$ cat config.mk
export PLATFORM = asap7
export DESIGN_NAME = tia_object_position_counter
export DESIGN_NICKNAME = d
export VERILOG_FILES = /design/src/rtl/tia_pos_pkg.sv /design/src/rtl/tia_graphics_scan_seq.sv /design/src/rtl/tia_object_position_counter.sv
export SDC_FILE = /design/constraint.sdc
export NUM_CORES = 1
export LEC_CHECK = 0
export ABC_AREA = 1
export BUFFER_PORTS_ARGS = -buffer_cell BUFx4_ASAP7_75t_R
export CAP_MARGIN = 25
export CELL_PAD_IN_SITES_DETAIL_PLACEMENT = 2
export CELL_PAD_IN_SITES_GLOBAL_PLACEMENT = 2
export CORE_ASPECT_RATIO = 1.25
export CORE_MARGIN = 1.2
export CORE_UTILIZATION = 40
export CORNER = TC
export DETAILED_ROUTE_END_ITERATION = 8
export PLACE_DENSITY_LB_ADDON = 0.25
export SYNTH_ARGS = -nofsm -noshare
export SYNTH_HDL_FRONTEND = slang
export SYNTH_HIERARCHICAL = 1
export SYNTH_MINIMUM_KEEP_SIZE = 0
export SYNTH_SLANG_ARGS = --single-unit
$ cat constraint.sdc
# times in ps, capacitances in fF
create_clock -name clk -period 1040 [get_ports clk]
set_clock_uncertainty 20 [all_clocks]
set_input_delay 52 -clock clk [delete_from_list [all_inputs] [get_ports clk]]
set_output_delay 52 -clock clk [all_outputs]
set_load 5 [all_outputs]
$ cat src/rtl/tia_pos_pkg.sv
// Shared definitions for the object position counter and graphics scan sequencer.
// Holds the scale encodings, slot geometry and the pos-to-slot mapping.
package tia_pos_pkg;

  typedef enum logic [1:0] {
    SCALE_1X   = 2'd0,
    SCALE_2X   = 2'd1,
    SCALE_4X   = 2'd2,
    SCALE_RSVD = 2'd3
  } scale_e;

  localparam int unsigned SLOT_COUNTS = 4;
  localparam int unsigned SCAN_BITS   = 8;

  function automatic int unsigned slot_of(input int unsigned p);
    return p / SLOT_COUNTS;
  endfunction

  // Last scan_sub value before scan_idx advances; the reserved code stretches like 4x.
  function automatic logic [1:0] sub_last_of(input scale_e s);
    logic [1:0] last;
    case (s)
      SCALE_1X: last = 2'd0;
      SCALE_2X: last = 2'd1;
      default:  last = 2'd3;
    endcase
    return last;
  endfunction

endpackage

$ cat src/rtl/tia_graphics_scan_seq.sv
// Graphics scan sequencer: walks scan_idx 0..7, holding each bit for 1, 2 or 4 ticks.
// Shared by the player, missile and ball position counters.
module tia_graphics_scan_seq
  import tia_pos_pkg::*;
(
  input  logic       clk,
  input  logic       reset_bar,
  input  logic       tick,
  input  logic       launch,
  input  logic       abort,
  input  logic [1:0] scale,
  output logic       scan_active,
  output logic [2:0] scan_idx
);

  localparam logic [2:0] LAST_IDX = 3'(SCAN_BITS - 1);

  logic [1:0] scan_sub;
  scale_e     scale_l;
  logic [1:0] sub_last;

  always_comb sub_last = sub_last_of(scale_l);

  // abort outranks launch so a position reset never lets a copy slip through.
  always_ff @(posedge clk or negedge reset_bar) begin
    if (!reset_bar) begin
      scan_active <= 1'b0;
      scan_idx    <= 3'd0;
      scan_sub    <= 2'd0;
      scale_l     <= SCALE_1X;
    end else if (tick) begin
      if (abort) begin
        scan_active <= 1'b0;
        scan_idx    <= 3'd0;
        scan_sub    <= 2'd0;
      end else if (launch) begin
        scan_active <= 1'b1;
        scan_idx    <= 3'd0;
        scan_sub    <= 2'd0;
        scale_l     <= scale_e'(scale);
      end else if (scan_active) begin
        if (scan_sub == sub_last) begin
          scan_sub <= 2'd0;
          if (scan_idx == LAST_IDX) begin
            scan_active <= 1'b0;
          end else begin
            scan_idx <= scan_idx + 3'd1;
          end
        end else begin
          scan_sub <= scan_sub + 2'd1;
        end
      end
    end
  end

endmodule

$ cat src/rtl/tia_object_position_counter.sv
// Horizontal position counter: divides the pixel tick by 4 into a modulo-PERIOD count
// and launches a graphics scan at every copy slot enabled in copy_mask.
module tia_object_position_counter
  import tia_pos_pkg::*;
#(
  parameter  int PERIOD    = 40,
  parameter  int RESET_POS = 0,
  localparam int POS_W     = $clog2(PERIOD),
  localparam int NUM_SLOTS = PERIOD / 4,
  localparam int IDX_W     = $clog2(NUM_SLOTS)
) (
  input  logic                 clk,
  input  logic                 reset_bar,
  input  logic                 pec_bar,
  input  logic                 motck,
  input  logic                 pre,
  input  logic [NUM_SLOTS-1:0] copy_mask,
  input  logic [1:0]           scale,
  output logic [POS_W-1:0]     pos,
  output logic                 wrap,
  output logic                 start_bar,
  output logic [IDX_W-1:0]     copy_idx,
  output logic                 scan_active,
  output logic [2:0]           scan_idx
);

  if ((PERIOD % 4) != 0 || PERIOD < 8 || PERIOD > 256) begin : g_bad_period
    $error("tia_object_position_counter: PERIOD must be a multiple of 4 in 8..256");
  end
  if (RESET_POS < 0 || RESET_POS >= PERIOD) begin : g_bad_reset_pos
    $error("tia_object_position_counter: RESET_POS must be below PERIOD");
  end

  localparam logic [POS_W-1:0] LAST_POS = POS_W'(PERIOD - 1);
  localparam logic [POS_W-1:0] RST_POS  = POS_W'(RESET_POS);

  logic             tick;
  logic [1:0]       phase;
  logic [POS_W-1:0] pos_n;
  logic [IDX_W-1:0] slot_n;
  logic             slot_hit;
  logic             advance;
  logic             launch;

  always_comb begin
    tick     = ~pec_bar | motck;
    pos_n    = (pos == LAST_POS) ? '0 : pos + POS_W'(1);
    slot_n   = IDX_W'(slot_of(32'(pos_n)));
    slot_hit = (pos_n[1:0] == 2'b00) && copy_mask[slot_n];
    advance  = tick && !pre && (phase == 2'd3);
    launch   = advance && slot_hit;
  end

  // wrap and start_bar are single-cycle pulses and clear even on edges without a tick.
  always_ff @(posedge clk or negedge reset_bar) begin
    if (!reset_bar) begin
      pos       <= RST_POS;
      phase     <= 2'd0;
      wrap      <= 1'b0;
      start_bar <= 1'b1;
      copy_idx  <= '0;
    end else begin
      wrap      <= 1'b0;
      start_bar <= 1'b1;
      if (tick) begin
        if (pre) begin
          pos   <= RST_POS;
          phase <= 2'd0;
        end else begin
          phase <= phase + 2'd1;
          if (advance) begin
            pos  <= pos_n;
            wrap <= (pos_n == '0);
          end
          if (launch) begin
            start_bar <= 1'b0;
            copy_idx  <= slot_n;
          end
        end
      end
    end
  end

  tia_graphics_scan_seq u_scan_seq (
    .clk        (clk),
    .reset_bar  (reset_bar),
    .tick       (tick),
    .launch     (launch),
    .abort      (pre),
    .scale      (scale),
    .scan_active(scan_active),
    .scan_idx   (scan_idx)
  );

endmodule

==> impl_metrics.env, run 1 <==
export IMPL_tightestPinTransition_ps=92.9
export IMPL_final_cells=314
export IMPL_chipHeight_um=11.3
export IMPL_diodes_inserted=0
export IMPL_cts_repair_resize_count=0
export IMPL_max_slew_margin_rel_pct=71.0
export IMPL_dp_cells=308
export IMPL_fp_dieArea_sq_um=107
export IMPL_mostFrequentLayoutCell="INVx1"
export IMPL_vias_after_detailed_routing=1728
export IMPL_layout_setup_ws_ps=566
export IMPL_multiInputGateArea_sq_um=14.8
export IMPL_post_route_cell_area_sq_um=31.7
export IMPL_slew_viol_final=0
export IMPL_cts_setup_buffers=0
export IMPL_route_detailed_wl_per_inst_um=1.68
export IMPL_ir_worst_vdd_mv=0.519
export IMPL_placed_cell_area_sq_um=31.1
export IMPL_core_area_sq_um=60.7
export IMPL_detail_route_wirelength_um=526
export IMPL_dp_hpwl_um=465
export IMPL_post_drt_via_cell_ratio=5.50
export IMPL_detailedPlace_worstSlack_ps=565
export IMPL_worst_hold_path_type="input port to register"
export IMPL_most_common_layout_cells="INVx1, BUFx4, OAI21x1, DFFASRHQNx1, TIEHIx1"
export IMPL_fraction_of_the_mapped_netlist_area_in_compound_gates_pct=22.7
export IMPL_layout_worst_path_cycle_share_pct=45.6
export IMPL_area_growth_syn_to_layout_pct=25.3
export IMPL_power_total_uw=97.9
export IMPL_fraction_of_the_mapped_netlist_area_in_adder_cells_pct=0
export IMPL_synth_simple_gate_area_share_pct=33.3
export IMPL_chipWidth_um=9.51
export IMPL_start_util_pct=41.6
export IMPL_synth_xor_area_share_pct=2.54
export IMPL_synth_comb_area_leader="simple AND/OR/NAND/NOR gates"
export IMPL_maxClockFrequency_mhz=2110
export IMPL_pin_count_of_the_biggest_net_entering_global_routing=23
export IMPL_setup_tns_ps=0
export IMPL_boundaryPins=33
export IMPL_synth_lib_cells_used_distinct=24
export IMPL_grt_pass1_vias=1846
export IMPL_finalHoldViolations=0
export IMPL_drv_max_cap_violation_count=0
export IMPL_n_fill_cell=446
export IMPL_synth_seq_area_share_pct=33.0
export IMPL_drtIter0Drc=6
export IMPL_synth_seq_cells=22
export IMPL_antenna_left=0
export IMPL_finalNetCount=268
export IMPL_postCtsHoldBufs=1
export IMPL_cts_sinks=22
export IMPL_worst_path_max_fanout=7
export IMPL_cts_tree="done"
export IMPL_remaining_drc_errors=0
export IMPL_setup_violations_final=0
export IMPL_numCtsBuffers=3
export IMPL_timing_setup_critical_path_class="register to register"
export IMPL_rsz0062_at_grt="no"
export IMPL_global_route_usage_total_pct=6.42
export IMPL_crit_arrival_ps=491
export IMPL_power_density_nw_per_um2=3090
export IMPL_syn_avg_cell_area_sq_um=0.131
export IMPL_globalRoute_totalOverflow=0
export IMPL_cts_root_buf="BUFx2"
export IMPL_placementRows=32
export IMPL_detailedRoute_firstPassIterationCount=3
export IMPL_synthesis_warning_total=33
export IMPL_clockBufferDepth=2
export IMPL_postSynthCellCount=193
export IMPL_timing_critical_path_from_type="register"
export IMPL_clock_tree_htree_level_count=1
export IMPL_finalCriticalPeriod_ps=474
export IMPL_finalWeightedCongestion=0.515
export IMPL_p_leak_nw=23.8
export IMPL_clk_insertion_delay_late_ps=49
export IMPL_critical_path_required_ps=1056
export IMPL_syn_cell_area_sq_um=25.3
export IMPL_placement_io_buffers=32
export IMPL_sequential_cell_area_sq_um=8.34
export IMPL_outcome="completed"
export IMPL_layout_drive_gt1_share_pct=29.6
export IMPL_wire_length_of_the_first_global_routing_pass_um=876
export IMPL_path_clk_slew_ps=40
export IMPL_cp_end_kind="register"
## path summary, 6_finish.rpt
kind	from	to	slack (ps)	cells past startpoint
max	pos[1]$_DFFE_PN0P_	u_scan_seq/scan_idx[1]$_DFFE_PN0P_	566	15
min	scale[1]	u_scan_seq/scale_l[1]$_DFFE_PN0P_	7	2
max reg2reg	pos[1]$_DFFE_PN0P_	u_scan_seq/scan_idx[1]$_DFFE_PN0P_	566	15
min reg2reg	copy_idx[3]$_DFFE_PN0P_	copy_idx[3]$_DFFE_PN0P_	37	1
max in group asynchronous	reset_bar	start_bar$_DFF_PN1_	945	3
min in group asynchronous	reset_bar	u_scan_seq/scale_l[1]$_DFFE_PN0P_	15	3
## per-stage QoR
step	util, %	hold WS, ps
after detailed placement	51.3	39.7
after floorplan	-	5.33
final	52.2	6.58
after global placement	51.3	39.9
after global routing	52.2	3.27
after CTS	52.1	0.158
## per-layer routing
metal  vias to the layer above  global-route usage (%)  share of wire, %  wire (um)
M1                         704                       -                 -          -
M2                         948                    12.3                35        184
M3                          57                    15.3                57        301
M4                          19                    1.24               4.8         25
M5                           0                    1.79               3.0         16
M6                           0                       0                 0          0
M7                           -                       0                 0          0
## synthesized netlist by cell type
library cell | n | area, sq um
OAI21x1 | 28 | 3.27
NAND3x1 | 8 | 1.28
NOR3x2 | 1 | 0.292
AND4x1 | 1 | 0.102
NOR2x1 | 19 | 1.66
NAND2x2 | 6 | 0.875
BUFx6f | 1 | 0.146
OA21x2 | 6 | 0.612
XOR2x2 | 3 | 0.481
INVx1 | 33 | 1.44
NAND2x1 | 18 | 1.57
XNOR2x2 | 1 | 0.160
NOR2x2 | 4 | 0.583
OR3x1 | 3 | 0.262
INVx4 | 1 | 0.0875
NOR3x1 | 2 | 0.321
AOI21x1 | 12 | 1.40
INVx2 | 6 | 0.350
AND3x1 | 4 | 0.350
AND2x2 | 6 | 0.525
TIEHIx1 | 2 | 0.0875
NAND3x2 | 2 | 0.583
DFFASRHQNx1 | 22 | 8.34
AO32x1 | 4 | 0.467
## power by group
group,internal [mW],switching [mW],total [mW]
Combinational,0.0205,0.0293,0.0498
Sequential,0.0262,0.00783,0.0340
Clock,0.00621,0.00782,0.0140
Total,0.0529,0.0450,0.0979
## flip-flops by register name (all words and copies together) (netlist names)
register,count
copy_idx,4
phase,2
pos,6
start_bar,1
u_scan_seq/scale_l,2
u_scan_seq/scan_active,1
u_scan_seq/scan_idx,3
u_scan_seq/scan_sub,2
wrap,1
## cell type report
class | instances | area share, %
Clock buffer | 4 | 1.24
Tie cell | 22 | 3.04
Tap cell | 64 | 5.90
Timing Repair Buffer | 34 | 10.8
Inverter | 40 | 5.94
Multi-Input combinational cell | 128 | 46.8
Sequential cell | 22 | 26.3
## critical path, cell delays in order, from the launching register on
cell         delay, ps
DFFASRHQNx1         98
OAI21x1             59
INVx4               25
NOR2x2              25
NAND2x2             16
NAND3x1             22
NAND2x2             14
NAND3x2             24
NAND2x2             17
INVx2               14
NOR2x2              17
AOI21x1             28
OAI21x1             32
INVx2               17
NAND2x2             13
OAI21x1             14
## cell families after synthesis
family	Yosys count
buffers and inverters	41
xor gates and xnor gates	4
and+or+nand+nor	74
DFF	22
AOI/OAI and AO/OA	50
other	2
(Power assumes the default switching activity.)
==> run 2: changes to the inputs <==
- ABC_AREA: 1 -> 0
- CORE_UTILIZATION: 40 -> 32
- clock period: 1040 -> 390 ps (I/O delays scaled with it)
==> run 2 against run 1 <==
Effect of this change:
- the run now ends with setup timing unresolved
- utilization shrank 5.4 points
- global-route usage shrank 0.32 points
- die area grew 8.3%
- worst setup slack lost 580 ps
- sequential share of layout area shrank 0.12 points
- synthesized area shrank 11%
- sequential cell count is the same
- clock power grew to 2.7 times the previous value
- critical path type unchanged
- largest power group unchanged
==> impl_metrics.env, run 2 <==
export IMPL_detail_route_wirelength_um=580
export IMPL_max_reg_flops=6
export IMPL_cts_tree="done"
export IMPL_synth_seq_area_share_pct=37.2
export IMPL_p_sw_share_pct=39.4
export IMPL_most_common_layout_cells="BUFx4, BUFx3, INVx1, DFFASRHQNx1, TIEHIx1"
export IMPL_synthesis_warning_total=33
export IMPL_route_detailed_wl_per_inst_um=1.76
export IMPL_maxClockFrequency_mhz=2490
export IMPL_clockPowerShare_pct=13.9
export IMPL_dp_hpwl_um=455
export IMPL_syn_cell_area_sq_um=22.4
export IMPL_finalHoldViolations=0
export IMPL_crit_arrival_ps=416
export IMPL_grt_pass1_vias=1890
export IMPL_timing_setup_critical_path_class="register to register"
export IMPL_wire_length_of_the_first_global_routing_pass_um=916
export IMPL_detailedRoute_firstPassIterationCount=3
export IMPL_worst_hold_path_type="input port to register"
export IMPL_clk_insertion_delay_late_ps=49
export IMPL_path_clk_slew_ps=39
export IMPL_outcome="finished, violations left"
export IMPL_global_route_usage_total_pct=6.10
export IMPL_placed_cell_area_sq_um=29.6
export IMPL_finalNetCount=280
export IMPL_ir_worst_vdd_mv=1.70
export IMPL_rsz0062_at_grt="yes"
export IMPL_p_leak_nw=28.5
export IMPL_cts_sinks=22
export IMPL_share_comb_of_total_power_pct=58.4
export IMPL_synth_lib_cells_used_distinct=33
export IMPL_final_cells=330
export IMPL_power_report_internal_total_uw=163
export IMPL_asyncSetResetFlopFracSynth_pct=100
export IMPL_chipHeight_um=11.8
export IMPL_timing_hold_ws_ps=2.79
export IMPL_dominant_synthesized_flop_cell="DFFASRHQNx1"
export IMPL_cts_root_buf="BUFx2"
export IMPL_final_core_util_pct=46.8
export IMPL_core_area_sq_um=67.9
export IMPL_boundaryPins=33
export IMPL_fp_dieArea_sq_um=116
export IMPL_dp_cells=306
export IMPL_crit_chain="OR3x2 > AO21x1 > AO21x1 > AO211x2 > OA211x2 > NOR2x2 > AND3x4 > AND3x1 > AO21x1"
export IMPL_remaining_drc_errors=0
export IMPL_finalWeightedCongestion=0.554
export IMPL_layout_worst_path_cycle_share_pct=103
export IMPL_synth_top_cells_by_count="INVx1, DFFASRHQNx1, AO21x1"
export IMPL_postSynthCellCount=171
export IMPL_post_drt_via_cell_ratio=5.70
export IMPL_synth_largest_area_cell="DFFASRHQNx1"
export IMPL_layout_drive_gt1_share_pct=44.3
export IMPL_finalCriticalPeriod_ps=401
export IMPL_globalRoute_totalOverflow=0
export IMPL_cp_buffers_inverters=0
export IMPL_registers_with_the_highest_flip_flop_counts="pos x6, copy_idx x4, u_scan_seq/scan_idx x3"
export IMPL_chipWidth_um=9.88
export IMPL_synth_seq_cells=22
export IMPL_vias_after_detailed_routing=1881
export IMPL_cell_repeated_most_along_the_worst_path="AO21x1"
export IMPL_power_frac_seq_pct=27.6
export IMPL_start_util_pct=33.0
export IMPL_drtIter0Drc=26
export IMPL_violations="setup timing"
export IMPL_post_synth_main_area_contributors="DFFASRHQNx1, OA21x2, AO21x1"
export IMPL_yosys_area_top_type_share_pct=37.2
export IMPL_diodes_inserted=0
export IMPL_critical_path_required_ps=405
export IMPL_max_slew_margin_rel_pct=68.4
export IMPL_layout_setup_ws_ps=-11.4
export IMPL_p_sw_uw=106
export IMPL_tightestPinTransition_ps=101
export IMPL_clockBufferDepth=2
export IMPL_drv_max_cap_violation_count=0
export IMPL_post_route_cell_area_sq_um=31.8
export IMPL_pin_count_of_the_biggest_net_entering_global_routing=23
export IMPL_area_growth_syn_to_layout_pct=41.9
export IMPL_timing_critical_path_from_type="register"
export IMPL_syn_avg_cell_area_sq_um=0.131
export IMPL_largest_register="pos"
export IMPL_max_stage_delay_ps=84
export IMPL_setup_violations_final=6
export IMPL_power_density_nw_per_um2=8460
export IMPL_cp_end_kind="register"
export IMPL_clock_tree_htree_level_count=1
export IMPL_n_fill_cell=475
export IMPL_critPathSlowestCell="DFFASRHQNx1"
export IMPL_antenna_left=0
export IMPL_critPathTopFamily="compound AO/OA/AOI/OAI gates"
export IMPL_mostFrequentLayoutCell="BUFx4"
export IMPL_placementRows=34
export IMPL_numCtsBuffers=3
export IMPL_placement_io_buffers=32
export IMPL_slew_viol_final=0
export IMPL_worst_path_max_fanout=9
export IMPL_yosysMostFrequentCell="INVx1"
export IMPL_setup_tns_ps=-46.8
## run 2: cell count changes after synthesis, moves of 8 or more
cell,delta
OAI21x1,-22
AO21x1,+15
NAND2x1,-15
AND3x1,+9
INVx1,-9
OA21x2,+8
## run 2: metal layers
metal | up-vias | global-route usage, % | routed length [um]
M1 | 755 | - | -
M2 | 1035 | 11.3 | 208
M3 | 72 | 14.5 | 324
M4 | 19 | 1.42 | 27
M5 | 0 | 1.95 | 20
M6 | 0 | 0 | 0
M7 | - | 0 | 0
## run 2: worst paths after layout
kind	start	end	slack, ps	depth (start not counted)
worst min register to register	copy_idx[0]$_DFFE_PN0P_	copy_idx[0]$_DFFE_PN0P_	35	1
worst min-delay path	pec_bar	phase[1]$_DFFE_PN0P_	3	4
max in group asynchronous	reset_bar	start_bar$_DFF_PN1_	285	4
min in group asynchronous	reset_bar	u_scan_seq/scan_idx[2]$_DFFE_PN0P_	11	4
worst max register to register	pos[0]$_DFFE_PN0P_	u_scan_seq/scan_sub[1]$_DFFE_PN0P_	-11	9
worst max-delay path	pos[0]$_DFFE_PN0P_	u_scan_seq/scan_sub[1]$_DFFE_PN0P_	-11	9
## run 2: area by class of cell
type | instances | area (sq um) | area share [%]
inverter | 27 | 1.22 | 3.85
multi-input combinational | 113 | 12.1 | 38.1
tap | 68 | 1.98 | 6.24
sequential | 22 | 8.34 | 26.2
timing repair buffer | 74 | 6.77 | 21.3
tie | 22 | 0.962 | 3.03
clock buffer | 4 | 0.394 | 1.24
## run 2: worst reg2reg max path: stages (launching register included)
cell         delay (ps)
DFFASRHQNx1          84
OR3x2                57
AO21x1               33
AO21x1               33
AO211x2              29
OA211x2              43
NOR2x2               17
AND3x4               29
AND3x1               25
AO21x1               19
## run 2: metrics by stage
stage / total power [mW] / worst slack [ps]
2_1_floorplan: 0.177 / -24.0
3_3_place_gp: 0.218 / -9.65
3_5_place_dp: 0.220 / -16.9
4_1_cts: 0.259 / -16.0
5_1_grt: 0.280 / -20.7
6_report: 0.269 / -11.4
## run 2: cell families after synthesis
family                 synth area share, %
AND/OR/NAND/NOR                       21.7
buffers and inverters                 9.43
other                                0.390
flip-flops                            37.2
XOR/XNOR                              2.86
AO/OA/AOI/OAI                         28.4
## run 2: power groups by stage
stage,Clock [mW],Combinational [mW],Sequential (mW)
after floorplan,0,0.105,0.0723
after global placement,0,0.143,0.0755
after detailed placement,0,0.144,0.0765
after CTS,0.0377,0.146,0.0745
after global routing,0.0404,0.165,0.0754
final,0.0375,0.157,0.0744
## run 2: timing repair
action                                  CTS  global route
setup buffers                             0             8
hold buffers                             12             0
resized for setup                         2             2
endpoints found under the hold margin    28             0
endpoints found under the setup margin    7             7
pin swaps                                 5             8
